<file path="config.mk">
export PLATFORM = asap7
export DESIGN_NAME = imem_loader
export DESIGN_NICKNAME = d
export VERILOG_FILES = /design/src/rtl/mips_pkg.sv /design/src/rtl/word_assembler.sv /design/src/rtl/imem_loader.sv
export SDC_FILE = /design/constraint.sdc
export NUM_CORES = 1
export LEC_CHECK = 0
export ABC_AREA = 1
export ABC_CLOCK_PERIOD_IN_PS = 320
export BUFFER_PORTS_ARGS = -buffer_cell BUFx3_ASAP7_75t_R
export CAP_MARGIN = 10
export CORE_MARGIN = 1.2
export CORE_UTILIZATION = 53
export CORNER = TC
export DETAILED_ROUTE_END_ITERATION = 16
export GPL_ROUTABILITY_DRIVEN = 0
export HOLD_SLACK_MARGIN = 12.0
export PLACE_DENSITY = 0.79
export SLEW_MARGIN = 0
export SYNTH_ARGS = -nofsm -noshare
export SYNTH_HDL_FRONTEND = slang
export SYNTH_SLANG_ARGS = --single-unit
</file>
<file path="constraint.sdc">
# times in ps, capacitances in fF
create_clock -name clk -period 320 [get_ports clk]
set_input_delay 64 -clock clk [delete_from_list [all_inputs] [get_ports clk]]
set_output_delay 64 -clock clk [all_outputs]
set_load 1 [all_outputs]
</file>
<file path="src/rtl/mips_pkg.sv">
// Shared MIPS definitions: reset PC, frame widths
// and the boot loader state encoding.
package mips_pkg;

  localparam logic [31:0] RESET_PC = 32'h0040_0000;

  localparam int BYTE_W = 8;
  localparam int WORD_W = 32;
  localparam int CNT_W  = 16;
  localparam int CSUM_W = 8;

  typedef enum logic [2:0] {
    LD_IDLE   = 3'd0,
    LD_CNT_HI = 3'd1,
    LD_CNT_LO = 3'd2,
    LD_DATA   = 3'd3,
    LD_CSUM   = 3'd4,
    LD_DONE   = 3'd5,
    LD_ERR    = 3'd6
  } ld_state_e;

endpackage

</file>
<file path="src/rtl/word_assembler.sv">
// Packs payload bytes big-endian into 32-bit words;
// word_valid flags the handshake of each 4th byte.
module word_assembler
  import mips_pkg::*;
(
  input  logic              clk,
  input  logic              rst_n,
  input  logic              byte_en,
  input  logic [BYTE_W-1:0] byte_in,
  output logic [WORD_W-1:0] word,
  output logic              word_valid
);

  logic [WORD_W-BYTE_W-1:0] shift;
  logic [1:0]               cnt;

  // Shift in accepted bytes and count position in the word
  always_ff @(posedge clk) begin
    if (!rst_n) begin
      shift <= '0;
      cnt   <= '0;
    end else if (byte_en) begin
      shift <= {shift[WORD_W-2*BYTE_W-1:0], byte_in};
      cnt   <= cnt + 2'd1;
    end
  end

  // The 4th byte completes the word without waiting a cycle
  assign word       = {shift, byte_in};
  assign word_valid = byte_en && (cnt == 2'd3);

endmodule

</file>
<file path="src/rtl/imem_loader.sv">
// Boot loader: framed byte stream -> instruction memory,
// checksum verified before the core is released.
module imem_loader
  import mips_pkg::*;
#(
  parameter logic [31:0] BASE_ADDR = RESET_PC,
  parameter int unsigned MAX_WORDS = 256
) (
  input  logic              clk,
  input  logic              rst_n,
  input  logic [BYTE_W-1:0] rx_data,
  input  logic              rx_valid,
  output logic              rx_ready,
  output logic              im_we,
  output logic [31:0]       im_addr,
  output logic [WORD_W-1:0] im_wdata,
  output logic              cpu_run,
  output logic              load_done,
  output logic              load_err,
  output logic [CNT_W-1:0]  words_loaded
);

  ld_state_e          state;
  ld_state_e          state_nxt;
  logic [CNT_W-1:0]   cnt;
  logic [CSUM_W-1:0]  csum;
  logic [CNT_W-1:0]   wl;
  logic               hs;
  logic [CNT_W-1:0]   n_full;
  logic               byte_en;
  logic [WORD_W-1:0]  word;
  logic               word_valid;
  logic               last_word;

  assign hs      = rx_valid && rx_ready;
  assign n_full  = {cnt[15:8], rx_data};
  assign byte_en = hs && (state == LD_DATA);

  // The final word of the payload ends the data phase
  assign last_word = word_valid && ((wl + 16'd1) == cnt);

  word_assembler u_asm (
    .clk        (clk),
    .rst_n      (rst_n),
    .byte_en    (byte_en),
    .byte_in    (rx_data),
    .word       (word),
    .word_valid (word_valid)
  );

  // State register
  always_ff @(posedge clk) begin
    if (!rst_n) state <= LD_IDLE;
    else        state <= state_nxt;
  end

  // Next-state decode and stream readiness
  always_comb begin
    state_nxt = state;
    rx_ready  = 1'b0;
    unique case (state)
      LD_IDLE: state_nxt = LD_CNT_HI;
      LD_CNT_HI: begin
        rx_ready = 1'b1;
        if (hs) state_nxt = LD_CNT_LO;
      end
      LD_CNT_LO: begin
        rx_ready = 1'b1;
        if (hs) begin
          if ({16'd0, n_full} > MAX_WORDS)
            state_nxt = LD_ERR;
          else if (n_full == '0)
            state_nxt = LD_CSUM;
          else
            state_nxt = LD_DATA;
        end
      end
      LD_DATA: begin
        rx_ready = 1'b1;
        if (last_word) state_nxt = LD_CSUM;
      end
      LD_CSUM: begin
        rx_ready = 1'b1;
        if (hs)
          state_nxt = (rx_data == csum) ? LD_DONE
                                        : LD_ERR;
      end
      LD_DONE: state_nxt = LD_DONE;
      LD_ERR:  state_nxt = LD_ERR;
      default: state_nxt = LD_IDLE;
    endcase
  end

  // Capture the word count, high byte first
  always_ff @(posedge clk) begin
    if (!rst_n) begin
      cnt <= '0;
    end else if (hs) begin
      if (state == LD_CNT_HI) cnt[15:8] <= rx_data;
      if (state == LD_CNT_LO) cnt[7:0]  <= rx_data;
    end
  end

  // Running XOR over payload bytes only
  always_ff @(posedge clk) begin
    if (!rst_n)       csum <= '0;
    else if (byte_en) csum <= csum ^ rx_data;
  end

  // Registered memory write port and word counter
  always_ff @(posedge clk) begin
    if (!rst_n) begin
      im_we    <= 1'b0;
      im_addr  <= '0;
      im_wdata <= '0;
      wl       <= '0;
    end else begin
      im_we <= word_valid;
      if (word_valid) begin
        im_wdata <= word;
        im_addr  <= BASE_ADDR + {14'd0, wl, 2'b00};
        wl       <= wl + 16'd1;
      end
    end
  end

  assign words_loaded = wl;
  assign cpu_run      = (state == LD_DONE);
  assign load_done    = (state == LD_DONE);
  assign load_err     = (state == LD_ERR);

endmodule

</file>
### After elaboration in Yosys (flattened, before gate mapping)

Index checks and enable logic that the tools add are counted.

* bits of input ports: 11
* flip-flop bits (word level): 134
* output and inout port bits: 85
* word-level logic and storage cells: 47

* reduce and logical (&&, ||, !) cells: 10
* order comparisons: 1
* equal/unequal tests: 13
* bitwise operators: 1
* $add $sub $neg: 3
* muxes and demuxes: 9

Operator list (count)
* adder 23 x 18 -> 24 bit (first input constant): 1
* case mux 3 bit (7 select lines): 1
* two-way mux 3 bit: 6
* adder 16 x 1 -> 16 bit (second input constant): 1
* equality test 16 bit: 1
* greater-than comparator 16 x 9 -> 1 bit (second input constant): 1
* zero test 16 bit: 1
* equality test 3 bit (second input constant): 3
* equality test 8 bit: 1
* inequality test 2 bit (second input constant): 4
* bitwise XOR 8 bit: 1
* equality test 3 x 2 -> 1 bit (second input constant): 2
* logical AND 1 bit: 4
* AND reduction 2 bit: 2
* AND reduction 4 bit: 1
* OR reduction 4 bit: 1
* equality test 3 x 1 -> 1 bit (second input constant): 1
* zero test 3 bit: 1
* adder 2 x 1 -> 2 bit (second input constant): 1
* equality test 2 bit (second input constant): 1
* two-way mux 2 bit: 1
* two-way mux 1 bit: 1

### Logic depth before layout (Yosys ltp)

Gate-level depths: netlist of the first run.

* word-level depth: 9
* gate-level depth with buffers: 15
* gate-level depth less buffers: 13

### Modules after synthesis

Synthesis of the first run repeated with hierarchy kept, for this count alone.

* cells, all modules: 782
* area, all modules: 96.899 um2

Modules (own cells, without submodules)
* imem_loader: cells an instance 643, sequential area each 27.119 um2, times used 1, area each 79.228 um2
* word_assembler: cells an instance 139, sequential area each 7.582 um2, times used 1, area each 17.671 um2

### Worst setup path before layout of the first run

OpenSTA, ideal clock, no wires.

* path type: register -> register
* start: reg wl[3] (netlist: words_loaded[3])
* end: reg state[2]
* path buffers: 0
* arrival time: 321.3 ps
* data required time: 299.8 ps
* slack: -21.6 ps
* clock period less this slack: 341.6 ps
* cell stages (with the launch flop): 14
* setup time: 20.2 ps
* cell sequence: DFFHQNx1 > NOR2x2 > AND2x2 > NAND2x2 > NOR2x1 > INVx1 > AOI21x1 > NOR2x1 > NAND2x1 > NOR3x1 > AOI21x1 > NOR2x2 > NOR2x2 > NOR2x2

* longest elaborated chain between the ends: 5

RTL lines
* start: declaration: RTL line imem_loader.sv:27 `logic [CNT_W-1:0] wl;`
* start signal: assignment: RTL line imem_loader.sv:122 `wl <= wl + 16'd1;`
* adder 16 x 1 -> 16 bit: RTL line imem_loader.sv:40 `assign last_word = word_valid && ((wl + 16'd1) == cnt);`
* equality test 16 bit: RTL line imem_loader.sv:40
* logical AND 1 bit: RTL line imem_loader.sv:40
* inequality test 2 bit (no source line)
* AND reduction 4 bit (no source line)
* end signal: assignment: RTL line imem_loader.sv:54 `else state <= state_nxt;`
* end: declaration: RTL line imem_loader.sv:23 `ld_state_e state;`

Every way passes these cells.
A chain may end at the register's enable or synchronous reset.

### Final worst setup path of the first run

* start: reg state[1]
* end: out rx_ready

* longest elaborated chain between the ends: 3
* elaborated cells between the ends (all ways): 6
* classes of those cells: eq/ne: 4; mux: 1; reduce/logical: 1

RTL lines
* equality test 3 x 2 -> 1 bit, or another cell as far along: RTL line imem_loader.sv:61 `unique case (state)`
* OR reduction 4 bit (no source line) (*)
* two-way mux 1 bit (*): RTL line imem_loader.sv:61
* end: declaration: RTL line imem_loader.sv:13 `output logic rx_ready,`

Every way passes the cells marked *; elsewhere a longest branch is shown, timed or not.

==> results of run 1 <==
-- placed cells by master, fill, tap and decap left out, types with 11 or more instances in the layout --
cell,instances
AO21x1,17
AO22x1,49
AOI21x1,33
BUFx10,18
BUFx3,151
DFFHQNx1,115
INVx1,119
NAND2x1,50
NAND3x1,15
NOR2x1,37
NOR2x2,13
OA211x2,20
OA21x2,39
OAI21x1,24
TIELOx1,15
XNOR2x2,11
-- layout make-up --
type                            instances  area [µm²]  area share
Tap cell                               94        2.74      0.0251
Tie cell                               15       0.656     0.00601
Sequential cell                       119        34.8       0.318
Clock inverter                          8       0.787     0.00721
Clock buffer                           24        5.60      0.0513
Timing Repair Buffer                  166        14.8       0.135
Multi-Input combinational cell        381        44.3       0.406
Inverter                              124        5.50      0.0504
-- sequential cells by signal, indices dropped and copies added, names as in the netlist --
signal	count
cnt	16
im_we	1
u_asm.cnt	2
csum	8
words_loaded	16
u_asm.shift	24
im_addr	17
im_wdata	32
state	3
-- worst min-delay path by stage --
stage                         to  slack (ps)  depth (start not counted)
floorplan           im_wdata[27]          50                          1
global placement    im_wdata[30]          51                          1
detailed placement  im_wdata[28]          52                          1
CTS                 u_asm.cnt[0]          15                          2
global route        u_asm.cnt[0]          16                          2
finish              u_asm.cnt[0]          22                          2
-- logic make-up after synthesis --
family,count (synthesis),share of synthesized area
DFF,119,0.394
xor gates and xnor gates,17,0.0311
and+or+nand+nor,168,0.206
buffers and inverters,177,0.111
other,1,0.000497
AOI/OAI and AO/OA,196,0.258
-- repair_timing --
item	CTS	global route
pin swaps	12	1
resized for setup	12	2
setup buffers	15	2
hold buffers	8	0
endpoints found under the hold margin	8	0
setup endpoints to repair	6	7
-- power by group through the flow --
stage	Sequential [mW]	Combinational [mW]	Clock (mW)
detailed placement	0.547	0.310	0
global route	0.531	0.371	0.610
finish	0.530	0.355	0.590
global placement	0.546	0.304	0
CTS	0.530	0.347	0.594
floorplan	0.539	0.271	0
-- metrics by stage --
step / hold WS [ps] / setup WS, ps / setup TNS [ps] / cell area (µm²)
after global routing: 16.0 / -24.1 / -88.6 / 109
after detailed placement: 52.1 / -11.7 / -29.0 / 99.8
final: 21.6 / -13.5 / -34.5 / 109
after floorplan: 50.0 / -5.48 / -10.2 / 88.9
after global placement: 51.4 / -7.22 / -14.8 / 99.8
after CTS: 15.5 / -11.8 / -33.4 / 109
-- routing by layer --
| metal | routed length [µm] | vias up | global-route usage |
|---|---|---|---|
| M7 | 0 | - | 0 |
| M6 | 0 | 0 | 0 |
| M5 | 81 | 0 | 0.0330 |
| M4 | 166 | 93 | 0.0334 |
| M3 | 898 | 369 | 0.200 |
| M2 | 645 | 3310 | 0.195 |
| M1 | - | 2488 | - |
==> summary.txt, run 1 <==
Synth
  – Register bit total from synthesis: 119
  – Mean post-synth cell area: 0.130 µm²
  – Cells after Synth: 678
  – Main synth FF type: DFFHQNx1
  – Top-area cell type share of the netlist area: 0.394
  – Top cell type by total area after synthesis: DFFHQNx1
  – Most frequent cell after synthesis: INVx1
  – Synth cell types: 34
  – YS warnings: 1
  – Post-Syn Area: 88.1 µm²
  – Commonest cells post-synth: INVx1 (121), DFFHQNx1 (119), NAND2x1 (51)
  – Sequential fraction of the synthesis area: 0.394
  – Asr flop ratio synth: 0
  – Dominant cells by area after synthesis: DFFHQNx1 (39%), AO22x1 (7.3%), INVx1 (6.0%)

Worst setup path
  – Worst setup startpoint: state[1]
  – Flop2flop setup slack: -10 ps
  – Worst Setup Start Kind: flop
  – Buffers & Inverters on Critical Path: 4
  – Worst Path Required: 256 ps
  – Levels on crit path: 7
  – Crit path arrival time: 270 ps
  – CP max stage delay: 57 ps
  – Cell family with most CP delay: simple AND/OR/NAND/NOR gates
  – Endpoint type of the worst setup path: output pin
  – Worst reg2reg path startpoint: words_loaded[0]
  – Reg2reg path depth: 12
  – RR Endpoint: state[2]
  – WS Path Type: reg2out
  – Worst setup endpoint: rx_ready
  – Crit path cell chain: BUFx3 -> INVx2 -> AND3x4 -> INVx2 -> AND3x2 -> NAND2x1 -> BUFx3
  – Slowest-stage cell, CP: DFFHQNx1
  – Critical path fanouts, max: 6

Route
  – ANT nets after route: 0
  – Iter 0 DRT Violations: 84
  – Final wirelength: 1.79 mm
  – Via density per instance: 6.72
  – DRC Markers: 0
  – Routed WL per cell: 1.92 µm
  – Via Count: 6260
  – Drt pass-1 iters: 6

Final layout
  – Fillers: 783
  – Area Growth Syn to Fin: 23.9%
  – Finished Layout Cells: 931
  – Nets: 835
  – Final core utilization: 0.672
  – Share of layout cells above drive strength 1: 0.382
  – Diode count: 0

Floorplanning
  – Die Wd: 15.3 µm
  – Top-level I/O count: 96
  – Die Footprint: 234 µm²
  – Core Area: 162 µm²
  – Starting Density: 0.542
  – Die H: 15.3 µm
  – Site Rows: 47

Power and ir drop
  – Flop pwr share: 0.359
  – Sw frac: 0.280
  – Net Switching: 0.414 mW
  – Cell Int Power: 1.06 mW
  – Power Total: 1.47 mW
  – Pwr dens: 13500 nW/µm²
  – Comb pwr share: 0.240
  – P_leak: 114 nW
  – VDD IR max: 4.92 mV
  – Clock network fraction of design power: 0.400

STA
  – Min cycle time layout: 334 ps
  – Part of the cycle the worst path needs: 1.04
  – Slew headroom: 0.555
  – Setup Skew: 7.74 ps
  – Hold violation total from the final report: 0
  – Slew Viols, Final: 0
  – RSZ-0062 raised after global routing: yes
  – Setup violations, final: 4
  – Worst Setup Slack, final: -13.5 ps
  – Fmax: 3000 MHz
  – Worst-Margin Slew: 142 ps

Status
  – Status: complete, but fails checks
  – Failing checks: negative setup slack

Clock tree
  – CTS H-tree lvls: 4
  – CTS tree: built
  – CTS root buf: BUFx4
  – CTS Buf Count: 17
  – Clk slew on worst S/H paths: 15 ps
  – Clock sinks: 119
  – Clock Latency Late Sink: 86 ps
  – Buffer levels on the longest clock path: 2

Placed design
  – Placed Cells incl. Taps: 874
  – Hpwl dp: 1.30 mm
  – PortBufs: 80

GRT
  – Vias in the first global route: 6024
  – Overflow left after global routing: 0
  – Gr usage total: 0.0949
  – First-pass GRT wire length: 2.85 mm
  – Largest net degree at the start of global routing: 61

Min path
  – Worst Hold Class: in2reg
  – Min-delay src: rst_n

Flow run
  – Max Cap Viol: 0
Note: power is estimated with default switching activity, not from simulation.
==> run 2, diff against run 1 <==
--- a/config.mk
+++ b/config.mk
@@ -15,7 +15,7 @@
 export DETAILED_ROUTE_END_ITERATION = 16
 export GPL_ROUTABILITY_DRIVEN = 0
 export HOLD_SLACK_MARGIN = 12.0
-export PLACE_DENSITY = 0.79
+export PLACE_DENSITY = 0.85
 export SLEW_MARGIN = 0
 export SYNTH_ARGS = -nofsm -noshare
 export SYNTH_HDL_FRONTEND = slang
==> run 2 against run 1 <==
Against the previous run:
- register-to-register slack improved by 2 ps
- critical path type unchanged
- cell count increased by 1.5%
- largest power group unchanged
- die area unchanged
- clock power decreased by 4.7%
- power about the same
- non-clock buffer count increased by 14
- critical endpoint unchanged
- core utilization increased by 1.0 points
- the flow still finishes with violations (negative setup slack)
==> summary.txt, run 2 (synthesis gave the netlist of run 1 again) <==
STA
  – Slew headroom: 0.562
  – RSZ-0062 raised after global routing: yes
  – Fmax: 2900 MHz
  – Hold violation total from the final report: 0
  – Worst-Margin Slew: 140 ps
  – Slew Viols, Final: 0
  – Setup Skew: 11.7 ps
  – Min cycle time layout: 345 ps
  – Setup violations, final: 7
  – Part of the cycle the worst path needs: 1.08
  – Final hold slack: 25.0 ps
  – Worst Setup Slack, final: -25.3 ps

Placed design
  – Worst slack, placed: -19.0 ps
  – Post-DP Area: 99.8 µm²
  – Hpwl dp: 1.30 mm
  – PortBufs: 80
  – Placed Cells incl. Taps: 872

Worst setup path
  – Worst Setup Start Kind: flop
  – Worst Path Required: 256 ps
  – Flop2flop setup slack: -8 ps
  – Reg2reg path depth: 12
  – Endpoint type of the worst setup path: output pin
  – Crit path arrival time: 281 ps
  – Worst reg2reg path startpoint: words_loaded[1]
  – Critical path fanouts, max: 3
  – RR Endpoint: state[2]
  – WS Path Type: reg2out

Clock tree
  – CTS H-tree lvls: 4
  – Clk slew on worst S/H paths: 15 ps
  – Clock Latency Late Sink: 88 ps
  – CTS tree: built
  – CTS Buf Count: 17
  – Clock sinks: 119
  – CTS root buf: BUFx4
  – Buffer levels on the longest clock path: 2

Route
  – Drt pass-1 iters: 4
  – DRC Markers: 0
  – Wire length on M2: 672 µm
  – ANT nets after route: 0
  – M4 WL: 187 µm
  – Via density per instance: 6.87
  – DR WL M3: 990 µm
  – Final wirelength: 1.91 mm
  – Via Count: 6496
  – Routed WL per cell: 2.02 µm
  – Iter 0 DRT Violations: 125

Floorplanning
  – Site Rows: 47
  – Top-level I/O count: 96
  – Die Footprint: 234 µm²
  – Core Area: 162 µm²
  – Starting Density: 0.542
  – Die Wd: 15.3 µm
  – Die H: 15.3 µm

Final layout
  – Max reg flops: 32
  – Nets: 849
  – Largest registers: im_wdata x32, u_asm.shift x24, im_addr x17
  – Diode count: 0
  – Finished Layout Cells: 945
  – Commonest cells after routing, fill and taps aside: BUFx3 (158), INVx1 (116), DFFHQNx1 (116)
  – Top reg by flops: im_wdata
  – Post-route cell area: 111 µm²
  – Share of layout cells above drive strength 1: 0.397
  – Leading cell type in the layout, fill and taps excluded: BUFx3
  – Area Growth Syn to Fin: 25.8%
  – Fillers: 719

GRT
  – Overflow left after global routing: 0
  – First-pass GRT wire length: 3.05 mm
  – Largest net degree at the start of global routing: 56
  – Gr usage total: 0.102
  – Vias in the first global route: 6235

Power and ir drop
  – P_leak: 117 nW
  – Comb pwr share: 0.260
  – VDD IR max: 4.61 mV
  – Flop pwr share: 0.359
  – Net Switching: 0.428 mW
  – Cell Int Power: 1.05 mW
  – Pwr dens: 13300 nW/µm²
  – Clock network fraction of design power: 0.381
  – Sw frac: 0.290

Min path
  – Worst Hold Class: in2reg
  – Min-delay src: rx_data[7]
  – Hold path depth: 3
  – Hold endpoint: im_wdata[7]

Status
  – Status: complete, but fails checks
  – Failing checks: negative setup slack

Flow run
  – Max Cap Viol: 0
-- run 2: cell types whose count changed in the layout (fill, tap and decap cells not counted), sizes merged --
cell and delta:
CKINVDC +1, BUF +13
-- run 2: area by class of cell --
class                   count  area, µm²  share of cell area
tie cells                  15      0.656             0.00592
clock inverters             9       1.06             0.00961
flip-flops and latches    119       34.7               0.314
well taps                  94       2.74              0.0247
multi-input cells         381       44.5               0.402
clock buffers              23       5.16              0.0466
inverters                 124       5.55              0.0501
repair buffers            180       16.3               0.148
-- run 2: routing by layer --
metal / track usage / vias up / share of wire
M1: - / 2515 / -
M2: 0.212 / 3489 / 0.35
M3: 0.218 / 420 / 0.52
M4: 0.0337 / 72 / 0.098
M5: 0.0277 / 0 / 0.030
M6: 0 / 0 / 0
M7: 0 / - / 0
-- run 2: what timing repair did --
action,4_1_cts,5_1_grt
setup buffers,24,8
endpoints found under the hold margin,7,3
hold buffers,7,2
pin swaps,19,12
setup endpoints to repair,6,8
resized for setup,14,13
-- run 2: how the worst max path moves through the flow --
stage / from / to / cells after the start
2_1_floorplan: words_loaded[4] / state[2] / 12
3_3_place_gp: words_loaded[0] / state[1] / 11
3_5_place_dp: words_loaded[0] / state[1] / 11
4_1_cts: state[1] / rx_ready / 7
5_1_grt: state[2] / rx_ready / 6
6_report: state[2] / rx_ready / 6
-- run 2: power groups by stage --
stage          registers [mW]  logic, mW  clock network (mW)
2_1_floorplan           0.539      0.271                   0
3_3_place_gp            0.546      0.305                   0
3_5_place_dp            0.547      0.311                   0
4_1_cts                 0.530      0.352               0.563
5_1_grt                 0.531      0.398               0.579
6_report                0.530      0.383               0.562
-- run 2: metrics by stage --
step	utilization	setup TNS, ps	total power [mW]
after global placement	0.614	-27.2	0.851
after global routing	0.682	-127	1.51
after detailed placement	0.614	-46.3	0.857
final	0.682	-67.7	1.48
after floorplan	-	-10.2	0.811
after CTS	0.673	-31.3	1.45
-- run 2: worst max-delay path, cell delays in order, from the launching register on --
cell	delay, ps
DFFHQNx1	61
BUFx3	26
AND3x1	31
INVx1	16
AND3x4	28
NAND2x1	11
BUFx3	19
==> run 3, diff against run 2 <==
==> constraint.sdc (replaced) <==
# times in ps, capacitances in fF
create_clock -name clk -period 320 [get_ports clk]
set_input_delay 16 -clock clk [delete_from_list [all_inputs] [get_ports clk]]
set_output_delay 16 -clock clk [all_outputs]
set_load 1 [all_outputs]
==> run 3 against run 2 <==
Against the previous run:
- the flow still finishes with violations (negative setup slack)
- design area is 0.34% lower
- sequential power hardly changed
- combinational power is 12% lower
- register-to-register slack worse by 8 ps
- clock skew is 5.8 ps lower
- die area stayed put
- clock power is 2% higher
- sequential share of layout area is 0.11 points higher
- cell count is 0.63% higher
- largest cell class unchanged
- largest power group unchanged
==> summary.txt, run 3 (synthesis gave the netlist of run 1 again) <==
Worst setup path
  – Cell family with most CP delay: simple AND/OR/NAND/NOR gates
  – Crit path cell chain: NOR2x1 -> AND2x4 -> NAND2x2 -> BUFx6f -> NAND2x2 -> XNOR2x2 -> NAND3x1 -> NOR3x1 -> AOI21x1 -> NOR2x2 -> NOR2x2 -> NOR2x2
  – Crit path arrival time: 412 ps
  – Critical path fanouts, max: 4
  – Worst reg2reg path startpoint: words_loaded[6]
  – CP most frequent cell: NOR2x2
  – Worst Path Required: 396 ps
  – Endpoint type of the worst setup path: flop
  – CP max stage delay: 64 ps
  – Slowest-stage cell, CP: DFFHQNx1
  – Buffers & Inverters on Critical Path: 1
  – Worst Setup Start Kind: flop
  – RR Endpoint: state[2]
  – Flop2flop setup slack: -16 ps
  – Reg2reg path depth: 12
  – WS Path Type: reg2reg

Route
  – Final wirelength: 1.94 mm
  – DRC Markers: 0
  – Via density per instance: 6.86
  – Drt pass-1 iters: 6
  – ANT nets after route: 0
  – Routed WL per cell: 2.04 µm
  – Via Count: 6520
  – Iter 0 DRT Violations: 141

Power and ir drop
  – Pwr dens: 13000 nW/µm²
  – VDD IR max: 4.30 mV
  – P_leak: 114 nW

Final layout
  – Nets: 855
  – Fillers: 677
  – Share of layout cells above drive strength 1: 0.392
  – Commonest cells after routing, fill and taps aside: BUFx3 (145), INVx1 (119), DFFHQNx1 (116)
  – Diode count: 0
  – Largest registers: im_wdata x32, u_asm.shift x24, im_addr x17
  – Finished Layout Cells: 951
  – Leading cell type in the layout, fill and taps excluded: BUFx3
  – Area Growth Syn to Fin: 25.4%
  – Final core utilization: 0.680
  – Top reg by flops: im_wdata
  – Max reg flops: 32

GRT
  – First-pass GRT wire length: 3.09 mm
  – Vias in the first global route: 6247
  – Overflow left after global routing: 0
  – Gr usage total: 0.104
  – Largest net degree at the start of global routing: 44

Flow run
  – Max Cap Viol: 0

Floorplanning
  – Site Rows: 47
  – Die H: 15.3 µm
  – Top-level I/O count: 96
  – Starting Density: 0.542
  – Die Wd: 15.3 µm
  – Core Area: 162 µm²
  – Die Footprint: 234 µm²

Clock tree
  – Buffer levels on the longest clock path: 2
  – CTS H-tree lvls: 4
  – Clock Latency Late Sink: 86 ps
  – Clock sinks: 119
  – Clk slew on worst S/H paths: 15 ps
  – CTS tree: built
  – CTS root buf: BUFx4
  – CTS Buf Count: 17

Min path
  – Min-delay src: rx_valid
  – Worst Hold Class: in2reg
  – Hold path depth: 5
  – Hold endpoint: u_asm.cnt[0]

STA
  – Hold violation total from the final report: 0
  – Worst-Margin Slew: 142 ps
  – Slew headroom: 0.557
  – RSZ-0062 raised after global routing: yes
  – Fmax: 2980 MHz
  – Worst Setup Slack, final: -15.8 ps
  – Slew Viols, Final: 0
  – Setup Skew: 5.91 ps
  – Setup violations, final: 3
  – Part of the cycle the worst path needs: 1.05
  – Min cycle time layout: 336 ps

Status
  – Failing checks: negative setup slack
  – Status: complete, but fails checks

Placed design
  – PortBufs: 80
  – Hpwl dp: 1.33 mm
  – Placed Cells incl. Taps: 874
## run 3: cell count changes in the layout (fill, tap and decap cells not counted), moves of 2 or more
cell,previous run,this run
AND3x1,9,12
AND3x4,4,0
BUFx2,10,36
BUFx3,158,145
BUFx6f,12,5
CKINVDCx5p33,1,3
INVx1,116,119
INVx2,7,5
INVx3,4,0
INVx6,1,3
NOR2x1,37,39
NOR2x2,13,11
## run 3: worst max path at each step
stage          slack, ps       end       startpoint  depth (start not counted)
3_5_place_dp         -17  state[1]  words_loaded[0]                         13
2_1_floorplan         -5  state[2]  words_loaded[4]                         12
4_1_cts              -11  state[2]  words_loaded[3]                         12
6_report             -16  state[2]  words_loaded[6]                         12
3_3_place_gp         -11  state[1]  words_loaded[0]                         11
5_1_grt              -25  state[2]  words_loaded[3]                         14
## run 3: timing repair
action / CTS / global route
endpoints found under the hold margin: 60 / 4
hold buffers: 34 / 2
setup buffers: 6 / 3
gates resized for setup: 4 / 4
pin swaps: 12 / 8
endpoints found under the setup margin: 3 / 5
## run 3: worst min-delay path, cell delays in order
cell     delay [ps]
BUFx2            15
BUFx3            22
NAND2x1          29
NAND2x1          13
AND3x1           17
## run 3: area by class of cell
cell class / instances / area (µm²) / area share
Timing Repair Buffer: 186 / 16.0 / 0.145
Inverter: 124 / 5.50 / 0.0498
Tie cell: 15 / 0.656 / 0.00594
Clock buffer: 22 / 5.00 / 0.0453
Clock inverter: 10 / 1.72 / 0.0156
Tap cell: 94 / 2.74 / 0.0248
Sequential cell: 119 / 34.7 / 0.315
Multi-Input combinational cell: 381 / 44.0 / 0.399
## run 3: per-layer routing
layer	track usage	up-vias	routed length, µm
M7	0	-	0
M2	0.210	3491	657
M4	0.0337	72	190
M5	0.0267	0	61
M1	-	2527	-
M3	0.230	430	1030
M6	0	0	0
## run 3: through the flow
stage / setup slack, ps / power, mW / instance area, µm² / TNS (ps) / hold WS (ps)
6_report: -15.8 / 1.44 / 110 / -37.8 / 15.1
3_5_place_dp: -17.0 / 0.860 / 99.8 / -42.7 / 49.1
3_3_place_gp: -11.2 / 0.853 / 99.8 / -27.2 / 48.7
2_1_floorplan: -5.48 / 0.811 / 88.9 / -10.2 / 25.1
4_1_cts: -11.4 / 1.43 / 110 / -24.4 / 12.1
5_1_grt: -25.0 / 1.47 / 110 / -64.4 / 14.0
## run 3: where the power goes
group / leakage [nW] / internal (mW) / switching, mW
combinational: 78.3 / 0.160 / 0.176
sequential: 26.3 / 0.499 / 0.0321
clock: 9.02 / 0.351 / 0.221
total: 114 / 1.01 / 0.429
